===== config.mk =====
export PLATFORM = ihp-sg13g2
export DESIGN_NAME = queue_counter
export DESIGN_NICKNAME = d
export VERILOG_FILES = /design/src/rtl/queue_counter.sv
export SDC_FILE = /design/constraint.sdc
export NUM_CORES = 1
export LEC_CHECK = 0
export BUFFER_PORTS_ARGS = -buffer_cell sg13g2_buf_2
export CAP_MARGIN = 20
export CORE_AREA = 22 22 85 88
export CTS_CLUSTER_SIZE = 6
export DETAILED_ROUTE_END_ITERATION = 10
export DIE_AREA = 0 0 107 110
export GPL_TIMING_DRIVEN = 0
export PLACE_DENSITY = 0.61
export REMOVE_ABC_BUFFERS = 1
export SLEW_MARGIN = 20
export SYNTH_ARGS = -nofsm -noshare
export SYNTH_HDL_FRONTEND = slang
export SYNTH_SLANG_ARGS = --single-unit

===== constraint.sdc =====
create_clock -name clk -period 1.2 [get_ports clk]
set_clock_uncertainty 0.15 [all_clocks]
set_input_delay 0.06 -clock clk [delete_from_list [all_inputs] [get_ports clk]]
set_output_delay 0.06 -clock clk [all_outputs]
set_load 0.02 [all_outputs]

===== src/rtl/queue_counter.sv =====
// queue_counter: counts customers in a single bank queue using two photocells.
// Each raw sensor is synchronised, debounced and rising-edge detected. The
// events then drive a saturating up/down counter with registered full/empty
// flags and one-cycle overflow/underflow pulses.
module queue_counter #(
    parameter int N          = 3,
    parameter int DEB_CYCLES = 4
) (
    input  logic         clk,
    input  logic         rst,
    input  logic         back_sensor,
    input  logic         front_sensor,
    output logic [N-1:0] pcount,
    output logic         full,
    output logic         empty,
    output logic         ovf,
    output logic         unf
);

    localparam int DCW = (DEB_CYCLES < 1) ? 1 : $clog2(DEB_CYCLES + 1);
    localparam logic [DCW-1:0] DC_LAST = DCW'(DEB_CYCLES - 1);
    localparam logic [N-1:0]   PMAX    = {N{1'b1}};

    // Index 0 is the entrance (back) sensor, index 1 the teller-end (front) sensor.
    logic [1:0] raw;
    logic [1:0] ev;

    assign raw = {front_sensor, back_sensor};

    genvar gi;
    generate
        for (gi = 0; gi < 2; gi++) begin : g_sensor
            logic           s1_reg;
            logic           s2_reg;
            logic           deb_reg;
            logic           deb_q_reg;
            logic [DCW-1:0] dc_reg;

            // Synchroniser, debouncer and edge-history flops for one sensor.
            // A new level must persist in s2 for DEB_CYCLES edges to be accepted.
            always_ff @(posedge clk or posedge rst) begin
                if (rst) begin
                    s1_reg    <= 1'b0;
                    s2_reg    <= 1'b0;
                    deb_reg   <= 1'b0;
                    deb_q_reg <= 1'b0;
                    dc_reg    <= '0;
                end else begin
                    s1_reg    <= raw[gi];
                    s2_reg    <= s1_reg;
                    deb_q_reg <= deb_reg;
                    if (s2_reg == deb_reg) begin
                        dc_reg <= '0;
                    end else if (dc_reg == DC_LAST) begin
                        deb_reg <= s2_reg;
                        dc_reg  <= '0;
                    end else begin
                        dc_reg <= dc_reg + 1'b1;
                    end
                end
            end

            // Only a beam being blocked (rising debounced level) is an arrival.
            assign ev[gi] = deb_reg & ~deb_q_reg;
        end
    endgenerate

    logic         enter;
    logic         leave;
    logic [N-1:0] pcount_next;
    logic         ovf_next;
    logic         unf_next;

    assign enter = ev[0];
    assign leave = ev[1];

    // Next count with saturation; simultaneous entry/exit nets to zero except
    // when the queue is empty, where only the entry is physically possible.
    always_comb begin
        pcount_next = pcount;
        ovf_next    = 1'b0;
        unf_next    = 1'b0;
        if (enter && leave) begin
            if (empty) begin
                pcount_next = pcount + 1'b1;
            end
        end else if (enter) begin
            if (full) begin
                ovf_next = 1'b1;
            end else begin
                pcount_next = pcount + 1'b1;
            end
        end else if (leave) begin
            if (empty) begin
                unf_next = 1'b1;
            end else begin
                pcount_next = pcount - 1'b1;
            end
        end
    end

    // Count and flags are registered from the same next value so they always agree.
    always_ff @(posedge clk or posedge rst) begin
        if (rst) begin
            pcount <= '0;
            full   <= 1'b0;
            empty  <= 1'b1;
            ovf    <= 1'b0;
            unf    <= 1'b0;
        end else begin
            pcount <= pcount_next;
            full   <= (pcount_next == PMAX);
            empty  <= (pcount_next == '0);
            ovf    <= ovf_next;
            unf    <= unf_next;
        end
    end

endmodule


* Yosys cells after proc, flatten, opt, wreduce, memory -nomap -nowiden *
Cells that the tools add are included.

operators by class
  add/sub/neg operators = 4
  multipliers = 0
  divide/modulo/power cells = 0
  $lt $le $gt $ge = 0
  equality and inequality tests = 5
  shifts and indexed selects = 0
  muxes and demuxes = 17
  bitwise gates (word level) = 6
  reductions and logical operators = 4

operators by type and width
  operator                                                               count
  3-bit 2-to-1 mux                                                       10
  3-bit by 1-bit adder with 3-bit output, second input constant          3
  1-bit 2-to-1 mux                                                       7
  3-bit by 2-bit equality test with 1-bit output, second input constant  2
  1-bit NOT                                                              4
  2-bit AND reduction                                                    2
  3-bit equality test, second input constant                             1
  3-bit logical NOT                                                      1
  3-bit by 1-bit subtractor with 3-bit output, second input constant     1
  1-bit bitwise AND                                                      2
  1-bit equality test                                                    2
  1-bit logical AND                                                      1

storage, ports and cells
  register bits = 21
  latch bits = 0
  RAM bits = 0
  memory bits (read-only) = 0
  input bits = 4
  output and inout port bits = 7
  logic and storage cells = 51
  memories kept = 0

* Depth between registers and ports, before layout *
Gate-level depths: netlist of the first run.

  depth after elaboration = 6
  gate-level depth with buffers = 4
  gate-level depth less buffers = 4

* Worst setup path after synthesis of the first run *
Ideal clock, no wire load.

  kind = register -> register
  start point = register g_sensor[1].deb_reg
  end point = register full
  setup time = 0.117 ns
  arrival time = 0.737 ns
  data required time = 0.933 ns
  path slack = 0.197 ns
  cell stages (with the launch flop) = 5
  path buffers = 0
  clock period less this slack = 1.003 ns
  path through = dfrbpq_1 nor2b_2 mux2_1 o21ai_1 a21o_1

on the way
  word-level cells in the longest chain between the ends = 5
  elaborated cells on any way between the ends = 6
  classes of those cells = eq/ne: 1; mux: 3; bitwise: 1; reduce/logical: 1

RTL lines
  element                   RTL line  source
  start: declaration        35        logic deb_reg;
  start signal: assignment  55        deb_reg <= s2_reg;
  1-bit bitwise AND *       64        assign ev[gi] = deb_reg & ~deb_q_reg;
  3-bit 2-to-1 mux          93        end else if (leave) begin
  3-bit 2-to-1 mux          87        end else if (enter) begin
  3-bit 2-to-1 mux *        83        if (enter && leave) begin
  3-bit equality test *     112       full <= (pcount_next == PMAX);
  end signal: assignment    112
  end: declaration          14        output logic full,

Every way passes the cells marked *; elsewhere a longest branch is shown, timed or not.
A chain may end at the register's enable or synchronous reset.

==> impl_metrics.py, run 1 <==
metrics = {
    "run_status": {
        "status": "complete, no violations",
    },
    "placement": {
        "place.detailed.hpwl_mm": 1.59,
        "io_buffer_count": 10,
        "placed_area_mm2": 0.00166,
        "gp_congestion": 0.473,
    },
    "clock_tree": {
        "cts_root_buffer": "buf_2",
        "clk_latency_ps": 200,
        "clkTransAtPathRegs_ps": 60,
        "cts_buffers": 5,
        "h-tree-depth": 2,
        "clockBufferDepth": 2,
        "cts.sinks": 21,
        "cts_tree": "done",
    },
    "grt": {
        "grt_pass1_wl_mm": 3.53,
        "grt_max_degree": 9,
        "first_global_vias": 580,
        "antenna_found_initial": 0,
        "track_usage": 0.0290,
        "gr-total-overflow": 0,
    },
    "pwr": {
        "ir_drop_mv": 3.87,
        "p_per_area_mw_per_mm2": 1180,
        "p_leak_nw": 150,
        "fin_total_pwr_mw": 2.10,
    },
    "timing": {
        "worst_pin_slew_ps": 219,
        "fmax_ghz": 0.891,
        "slew_violations": 0,
        "fin_crit_sh": 0.935,
        "period_needed_ps": 1120,
        "holdWs_ps": 50.8,
        "finalSetupViolations": 0,
        "finalHoldViolations": 0,
        "drv_fanout": 0,
        "fin_tns_setup_ps": 0,
        "slew_headroom": 0.913,
        "rsz0062_at_grt": "false",
    },
    "finish": {
        "largest_reg_flops": 6,
        "antennaDiodeCount": 0,
        "fin_area_mm2": 0.00178,
        "drive_gt1_frac": 0.219,
        "finalNetCount": 99,
        "syn_to_final_growth_pct": 14.5,
    },
    "floorplanning": {
        "start_util": 0.384,
        "rows": 17,
        "coreArea_mm2": 0.00404,
        "io_pins": 11,
        "taps": 0,
        "fp.dieW_um": 107,
        "die_h_um": 110,
        "dieArea_mm2": 0.0118,
    },
    "setup_path": {
        "critPathLaunchType": "input pin",
        "path_class": "input pin to asynchronous set/reset pin",
        "critPathRequiredTime_ps": 1080,
        "cp-end-kind": "asynchronous set/reset pin",
        "path_max_fanout": 8,
        "crit_arrival_ps": 1000,
    },
    "logic_synthesis": {
        "synth_top_area_frac": 0.663,
        "synth_area_per_cell_um2": 21.5,
        "synth_area_mm2": 0.00155,
        "ys_types": 19,
        "syn_inst": 72,
        "synth_top_area_cell": "dfrbpq_1",
        "synth.area.top_cells": "dfrbpq_1, xnor2_1, nor2_1, nand2_1, mux2_1",
        "yosysWarnings": 1,
        "ys_seq_area_frac": 0.663,
        "synth_seq_cells": 21,
    },
    "drt": {
        "drtAntennaViolNets": 0,
        "first_pass_iters": 3,
        "initialDrtViolationCount": 16,
        "routed_wl_mm": 2.16,
        "vias": 545,
        "drc": 0,
        "wl_per_cell_um": 22.5,
        "via_per_inst": 5.68,
    },
    "worst_hold_path": {
        "min_path_type": "register to register",
    },
    "job": {
        "max-cap-violations": 0,
    },
}
[Yosys cell counts (all sizes together)]
| cell type | n |
|---|---|
| nand3 | 2 |
| dfrbpq | 21 |
| o21ai | 1 |
| nor2 | 12 |
| a221oi | 1 |
| a22oi | 3 |
| xnor2 | 7 |
| nand4 | 1 |
| a21oi | 4 |
| a21o | 1 |
| nor2b | 2 |
| nand2b | 2 |
| nor3 | 3 |
| inv | 3 |
| nand2 | 6 |
| mux2 | 3 |
[path summary, 6_finish.rpt]
| check | end | start | cells after the start | slack (ps) |
|---|---|---|---|---|
| max in group clk | full | g_sensor[1].deb_reg | 4 | 120 |
| worst min-delay path | g_sensor[0].s2_reg | g_sensor[0].s1_reg | 0 | 50 |
| worst max-delay path | unf | rst | 5 | 80 |
| worst max register to register | full | g_sensor[1].deb_reg | 4 | 120 |
| worst min register to register | g_sensor[0].s2_reg | g_sensor[0].s1_reg | 0 | 50 |
| min in group asynchronous | pcount[2] | rst | 3 | 330 |
[logic make-up after synthesis]
group,synth area share
and+or+nand+nor,0.153
DFF,0.663
AOI/OAI and AO/OA,0.0713
xor gates and xnor gates,0.0655
muxes,0.0363
buffers and inverters,0.0105
[repair_timing]
item	CTS	global route
hold endpoints to repair	3	0
endpoints found under the setup margin	0	8
gates resized for setup	0	1
setup buffers	0	0
hold buffers	3	0
[cells in the final DEF (no fill, tap or decap), types with 2 or more instances in the layout]
cell type / synthesis / layout
nand2b_1: 2 / 2
buf_2: 0 / 16
dfrbpq_1: 21 / 21
nand2_1: 6 / 6
nor3_1: 2 / 2
nor2_1: 12 / 12
nand3_1: 2 / 2
nor2b_2: 2 / 2
a22oi_1: 3 / 3
mux2_1: 2 / 2
a21oi_1: 3 / 3
inv_1: 3 / 6
xnor2_1: 7 / 7
buf_1: 0 / 2
dlygate4sd3_1: 0 / 3
[metrics by stage]
stage | std cells | utilization | setup slack [ps]
after floorplan | 72 | - | 197
after global placement | 82 | 0.406 | 132
after detailed placement | 85 | 0.412 | 125
after CTS | 96 | 0.439 | 19.1
after global routing | 96 | 0.440 | 39.8
final | 96 | 0.440 | 77.6
[final cells by class]
class | instances | area (um2)
clock inverter | 3 | 16.3
multi-input combinational | 48 | 506
fill | 244 | 2260
inverter | 3 | 16.3
timing repair buffer | 16 | 163
sequential | 21 | 1030
clock buffer | 5 | 45.4
[worst max-delay path: stages]
cell and delay [ps]:
dlygate4sd3_1 360, buf_2 70, inv_1 70, buf_1 220
buf_1 220
[report_power, final]
part	total, mW	internal [mW]	switching [mW]
logic	0.508	0.246	0.262
registers	1.36	1.22	0.136
clock network	0.239	0.0908	0.149
total	2.10	1.56	0.547
[layer usage]
layer   wire (um)  up-vias  GRT usage
Metal5          0        -          0
Metal4          5        0          0
Metal3        927        2     0.0443
Metal2       1230      238     0.0752
Metal1          -      305          -
Power figures use the tool's default switching activity.
==> run 2: changes to the inputs <==
==> constraint.sdc (replaced) <==
create_clock -name clk -period 1.2 [get_ports clk]
set_clock_uncertainty 0.15 [all_clocks]
set_input_delay 0.24 -clock clk [delete_from_list [all_inputs] [get_ports clk]]
set_output_delay 0.24 -clock clk [all_outputs]
set_load 0.02 [all_outputs]
==> impl_metrics.py, run 2 (synthesized netlist as in run 1, its figures left out) <==
metrics = {
    "setup_path": {
        "cp_slowest_stage_delay_ps": 230,
        "crit_arrival_ps": 1020,
        "worstReg2RegEnd": "full",
        "path_max_fanout": 5,
        "cp_cell_sequence": "nor2b_2, mux2_1, o21ai_1, a21o_1",
        "critPathRequiredTime_ps": 1140,
        "critPathLaunchType": "register",
        "r2r_slack_ps": 120,
        "cp-end-kind": "register",
        "rr_worst_depth": 4,
        "crit_slowest_cell": "dfrbpq_1",
        "r2r-start": "g_sensor[1].deb_reg",
        "path_class": "register to register",
        "cp_top_family": "compound AO/OA/AOI/OAI gates",
        "cp_num_buf_inv": 0,
    },
    "clock_tree": {
        "holdBufCountCts": 2,
        "h-tree-depth": 2,
        "postCtsSetupBuffers": 0,
        "cts_root_buffer": "buf_2",
        "cts.sinks": 21,
        "cts_tree": "done",
        "clk_latency_ps": 200,
        "clockBufferDepth": 2,
        "clkTransAtPathRegs_ps": 70,
        "cts-resized-gates": 0,
        "cts_buffers": 5,
    },
    "drt": {
        "first_pass_iters": 3,
        "vias": 545,
        "wl_per_cell_um": 22.7,
        "routed_wl_mm": 2.15,
        "via_per_inst": 5.74,
        "drtAntennaViolNets": 0,
        "drc": 0,
        "initialDrtViolationCount": 18,
    },
    "timing": {
        "slew_violations": 0,
        "slew_headroom": 0.915,
        "period_needed_ps": 1080,
        "finalHoldViolations": 0,
        "fin_crit_sh": 0.904,
        "worst_pin_slew_ps": 213,
        "drv_fanout": 0,
        "fin_tns_setup_ps": 0,
        "finalSetupViolations": 0,
        "rsz0062_at_grt": "false",
        "fmax_ghz": 0.922,
    },
    "finish": {
        "final_common_cell": "dfrbpq_1",
        "regArea_mm2": 0.00103,
        "drive_gt1_frac": 0.211,
        "antennaDiodeCount": 0,
        "fillerInstances": 245,
        "final_cell_mix": "dfrbpq_1, buf_2, nor2_1, xnor2_1",
        "fin_area_mm2": 0.00176,
        "largest_reg_flops": 6,
        "syn_to_final_growth_pct": 13.3,
        "multi_input_area_um2": 506,
        "finalNetCount": 98,
    },
    "grt": {
        "grt_pass1_wl_mm": 3.51,
        "track_usage": 0.0289,
        "grt_max_degree": 9,
        "gr-total-overflow": 0,
        "first_global_vias": 581,
        "antenna_found_initial": 0,
    },
    "pwr": {
        "p_seq_frac": 0.646,
        "switching_share": 0.260,
        "p_int_mw": 1.56,
        "pwr-share-comb": 0.240,
        "p_sw_uw": 546,
        "p_leak_nw": 150,
        "pwr-share-clk": 0.114,
        "ir_drop_mv": 4.54,
        "p_per_area_mw_per_mm2": 1200,
    },
    "job": {
        "max-cap-violations": 0,
    },
    "floorplanning": {
        "die_h_um": 110,
        "start_util": 0.384,
        "coreArea_mm2": 0.00404,
        "rows": 17,
        "fp.dieW_um": 107,
        "io_pins": 11,
        "dieArea_mm2": 0.0118,
        "taps": 0,
    },
    "worst_hold_path": {
        "holdCritStartpoint": "g_sensor[0].s1_reg",
        "min_path_type": "register to register",
        "min_path_cells": 0,
        "worstHoldEndpoint": "g_sensor[0].s2_reg",
    },
    "placement": {
        "placed_area_mm2": 0.00166,
        "gp_congestion": 0.473,
        "place.detailed.hpwl_mm": 1.59,
        "io_buffer_count": 10,
    },
    "run_status": {
        "status": "complete, no violations",
    },
}
## run 2: worst max path at each step
| stage | startpoint | to | slack [ps] | depth (start not counted) |
|---|---|---|---|---|
| 3_3_place_gp | rst | full | 50 | 2 |
| 5_1_grt | g_sensor[1].deb_reg | full | 40 | 4 |
| 2_1_floorplan | g_sensor[1].deb_reg | full | 200 | 4 |
| 3_5_place_dp | rst | g_sensor[0].s1_reg | 6 | 4 |
| 4_1_cts | g_sensor[1].deb_reg | full | 110 | 4 |
| 6_report | g_sensor[1].deb_reg | full | 120 | 4 |
## run 2: stage by stage
step	worst slack (ps)	power [mW]	hold slack [ps]	utilization	std cells
after floorplan	197	1.72	33.6	-	72
after global placement	46.0	1.86	35.0	0.406	82
after detailed placement	6.10	1.88	34.2	0.412	85
after CTS	112	2.12	51.4	0.435	95
after global routing	39.8	2.21	57.7	0.435	95
final	116	2.10	50.8	0.435	95
## run 2: power groups by stage
stage          logic [mW]  clock network [mW]  registers, mW
3_3_place_gp        0.487                   0           1.37
3_5_place_dp        0.504                   0           1.37
6_report            0.505               0.239           1.36
2_1_floorplan       0.343                   0           1.38
5_1_grt             0.559               0.274           1.38
4_1_cts             0.511               0.250           1.36
## run 2: layer usage
layer | vias up | wire length, um | global-route usage
Metal1 | 304 | - | -
Metal4 | 0 | 5 | 0
Metal5 | - | 0 | 0
Metal2 | 239 | 1220 | 0.0748
Metal3 | 2 | 930 | 0.0443
## run 2: cell type report
type                            count  area share
Multi-Input combinational cell     48       0.288
Clock inverter                      3     0.00929
Inverter                            3     0.00929
Clock buffer                        5      0.0258
Sequential cell                    21       0.585
Timing Repair Buffer               15      0.0826
## run 2: worst reg2reg max path, stage delays in order, from the launching register on
cell	delay (ps)
dfrbpq_1	230
nor2b_2	160
mux2_1	180
o21ai_1	130
a21o_1	130
==> run 3: changes to the inputs <==
--- a/config.mk
+++ b/config.mk
@@ -5,6 +5,7 @@
 export SDC_FILE = /design/constraint.sdc
 export NUM_CORES = 1
 export LEC_CHECK = 0
+export ABC_AREA = 1
 export BUFFER_PORTS_ARGS = -buffer_cell sg13g2_buf_2
 export CAP_MARGIN = 20
 export CORE_AREA = 22 22 85 88
@@ -12,7 +13,7 @@
 export DETAILED_ROUTE_END_ITERATION = 10
 export DIE_AREA = 0 0 107 110
 export GPL_TIMING_DRIVEN = 0
-export PLACE_DENSITY = 0.61
+export PLACE_DENSITY = 0.67
 export REMOVE_ABC_BUFFERS = 1
 export SLEW_MARGIN = 20
 export SYNTH_ARGS = -nofsm -noshare
==> impl_metrics.py, run 3 <==
metrics = {
    "logic_synthesis": {
        "ys_types": 17,
        "synth.area.top_cells": "dfrbpq_1, nand2_1, nor2_1, nand2_2, nand3_1",
        "synth_top_area_frac": 0.583,
        "synthMostInstantiatedCell": "dfrbpq_1",
        "synth_area_mm2": 0.00176,
        "synth_seq_cells": 21,
        "syn_inst": 106,
        "yosys-top-cells-count": "dfrbpq_1, nand2_1, nor2_1",
        "ys.flop_type": "dfrbpq_1",
        "yosysWarnings": 1,
        "synth_area_per_cell_um2": 16.6,
        "ys_seq_area_frac": 0.583,
        "synth_top_area_cell": "dfrbpq_1",
    },
    "setup_path": {
        "crit_arrival_ps": 1040,
        "r2r_slack_ps": 90,
        "cp_cell_sequence": "inv_2, nor2_2, nand2_2, a21oi_1, nand3_1, nand2_2, nand2_2, nor2_2",
        "path_max_fanout": 6,
        "cp_top_family": "simple AND/OR/NAND/NOR gates",
        "worstReg2RegEnd": "full",
        "critPathLaunchType": "register",
        "r2r-start": "g_sensor[0].deb_reg",
        "crit_slowest_cell": "dfrbpq_1",
        "cp-end-kind": "register",
        "rr_worst_depth": 8,
        "critPathRequiredTime_ps": 1130,
        "cp_num_buf_inv": 1,
        "cp_common_cell": "nand2_2",
        "cp_slowest_stage_delay_ps": 240,
        "path_class": "register to register",
    },
    "pwr": {
        "pwr-share-comb": 0.323,
        "p_sw_uw": 722,
        "switching_share": 0.307,
        "p_int_mw": 1.63,
        "ir_drop_mv": 7.08,
        "fin_total_pwr_mw": 2.35,
        "p_leak_nw": 134,
        "p_seq_frac": 0.578,
        "p_per_area_mw_per_mm2": 1170,
        "pwr-share-clk": 0.099,
    },
    "finish": {
        "antennaDiodeCount": 0,
        "drive_gt1_frac": 0.271,
        "syn_to_final_growth_pct": 14.0,
        "fin_area_mm2": 0.00201,
        "finalNetCount": 136,
        "multi_input_area_um2": 633,
        "final_cell_mix": "dfrbpq_1, nand2_1, inv_1, buf_2, nor2_1",
        "largest_reg_flops": 6,
        "regArea_mm2": 0.00103,
        "final_common_cell": "dfrbpq_1",
        "fillerInstances": 248,
    },
    "drt": {
        "routed_wl_mm": 2.48,
        "wl_metal2_mm": 1.39,
        "drtAntennaViolNets": 0,
        "initialDrtViolationCount": 31,
        "wl_per_cell_um": 18.7,
        "first_pass_iters": 4,
        "routed-wl-metal3_mm": 1.06,
        "maxUsedRoutingLayer": "Metal4",
        "vias": 704,
        "wl_metal4_um": 36,
        "drc": 0,
        "via_per_inst": 5.29,
    },
    "grt": {
        "grt_max_degree": 9,
        "antenna_found_initial": 0,
        "gr-total-overflow": 0,
        "grt_pass1_wl_mm": 4.19,
        "track_usage": 0.0331,
        "first_global_vias": 720,
    },
    "floorplanning": {
        "rows": 17,
        "fp.dieW_um": 107,
        "io_pins": 11,
        "taps": 0,
        "coreArea_mm2": 0.00404,
        "start_util": 0.436,
        "die_h_um": 110,
        "dieArea_mm2": 0.0118,
    },
    "clock_tree": {
        "cts.sinks": 21,
        "cts_tree": "done",
        "cts_buffers": 5,
        "cts_root_buffer": "buf_2",
        "clk_latency_ps": 190,
        "clockBufferDepth": 2,
        "clkTransAtPathRegs_ps": 60,
        "h-tree-depth": 2,
    },
    "run_status": {
        "status": "complete, no violations",
    },
    "placement": {
        "gp_congestion": 0.480,
        "pre_cts_ws_ps": 26.9,
        "placed_area_mm2": 0.00188,
        "place.detailed.hpwl_mm": 1.84,
        "io_buffer_count": 10,
    },
    "timing": {
        "post-route-worst-setup-slack_ps": 90.9,
        "slew_headroom": 0.915,
        "period_needed_ps": 1110,
        "finalSetupViolations": 0,
        "holdWs_ps": 52.3,
        "fin_tns_setup_ps": 0,
        "worst_pin_slew_ps": 213,
        "drv_fanout": 0,
        "rsz0062_at_grt": "false",
        "fin_crit_sh": 0.924,
        "fmax_ghz": 0.902,
        "finalHoldViolations": 0,
        "slew_violations": 0,
    },
    "worst_hold_path": {
        "worstHoldEndpoint": "g_sensor[1].s2_reg",
        "min_path_type": "register to register",
        "min_path_cells": 0,
        "holdCritStartpoint": "g_sensor[1].s1_reg",
    },
    "job": {
        "max-cap-violations": 0,
    },
}
## run 3: changes by cell type in the layout (fill, tap and decap cells not counted), sizes merged, moves of 2 or more
| cell | before | now |
|---|---|---|
| a22oi | 3 | 0 |
| and3 | 0 | 2 |
| buf | 18 | 22 |
| inv | 6 | 20 |
| mux2 | 3 | 1 |
| nand2 | 6 | 24 |
| nand2b | 2 | 0 |
| nand3 | 2 | 8 |
| nor2 | 12 | 16 |
| nor3 | 3 | 6 |
| xnor2 | 7 | 1 |
| xor2 | 0 | 3 |
## run 3: repair_timing
| action | in CTS | in global routing |
|---|---|---|
| hold buffers | 2 | 0 |
| setup endpoints to repair | 0 | 3 |
| resized for setup | 0 | 2 |
| hold endpoints to repair | 2 | 0 |
| setup buffers | 0 | 3 |
## run 3: kinds of logic (layout without fill, tap and decap cells)
| family | after synthesis | in the layout | share of synthesized area |
|---|---|---|---|
| compound gates | 5 | 5 | 0.0257 |
| xor+xnor | 4 | 4 | 0.0329 |
| buf+inv | 17 | 44 | 0.0576 |
| flops | 21 | 21 | 0.583 |
| mux | 1 | 1 | 0.0103 |
| simple gates | 58 | 58 | 0.290 |
## run 3: area by class of cell
cell class	count	area share
clock inverters	3	0.00812
multi-input cells	68	0.315
flip-flops and latches	21	0.514
clock buffers	5	0.0226
repair buffers	19	0.0903
inverters	17	0.0505
## run 3: power by group through the flow
stage,combinational [mW],sequential (mW),clock (mW)
6_report,0.759,1.36,0.232
5_1_grt,0.848,1.38,0.266
4_1_cts,0.739,1.35,0.240
3_5_place_dp,0.728,1.37,0
3_3_place_gp,0.711,1.36,0
2_1_floorplan,0.527,1.37,0
## run 3: metal layers
layer / global-route usage / up-vias
Metal2: 0.0866 / 293
Metal3: 0.0497 / 10
Metal5: 0 / -
Metal1: - / 401
Metal4: 0 / 0
## run 3: per-stage QoR
stage,util,cells
CTS,0.489,130
global route,0.498,133
global placement,0.459,116
floorplan,-,106
finish,0.498,133
detailed placement,0.466,120
## run 3: worst max path at each step
stage	end	depth (start not counted)	slack, ps	from
after global placement	empty	7	50	empty
after detailed placement	empty	7	30	empty
after global routing	empty	8	7	empty
final	full	8	90	g_sensor[0].deb_reg
after CTS	empty	7	10	empty
after floorplan	empty	8	150	pcount[1]
## run 3: worst reg2reg max path, stage by stage (launching register included)
cell and delay, ps:
dfrbpq_1 240, inv_2 50, nor2_2 140, nand2_2 80, a21oi_1 80, nand3_1 100, nand2_2 60, nand2_2 50
nor2_2 40
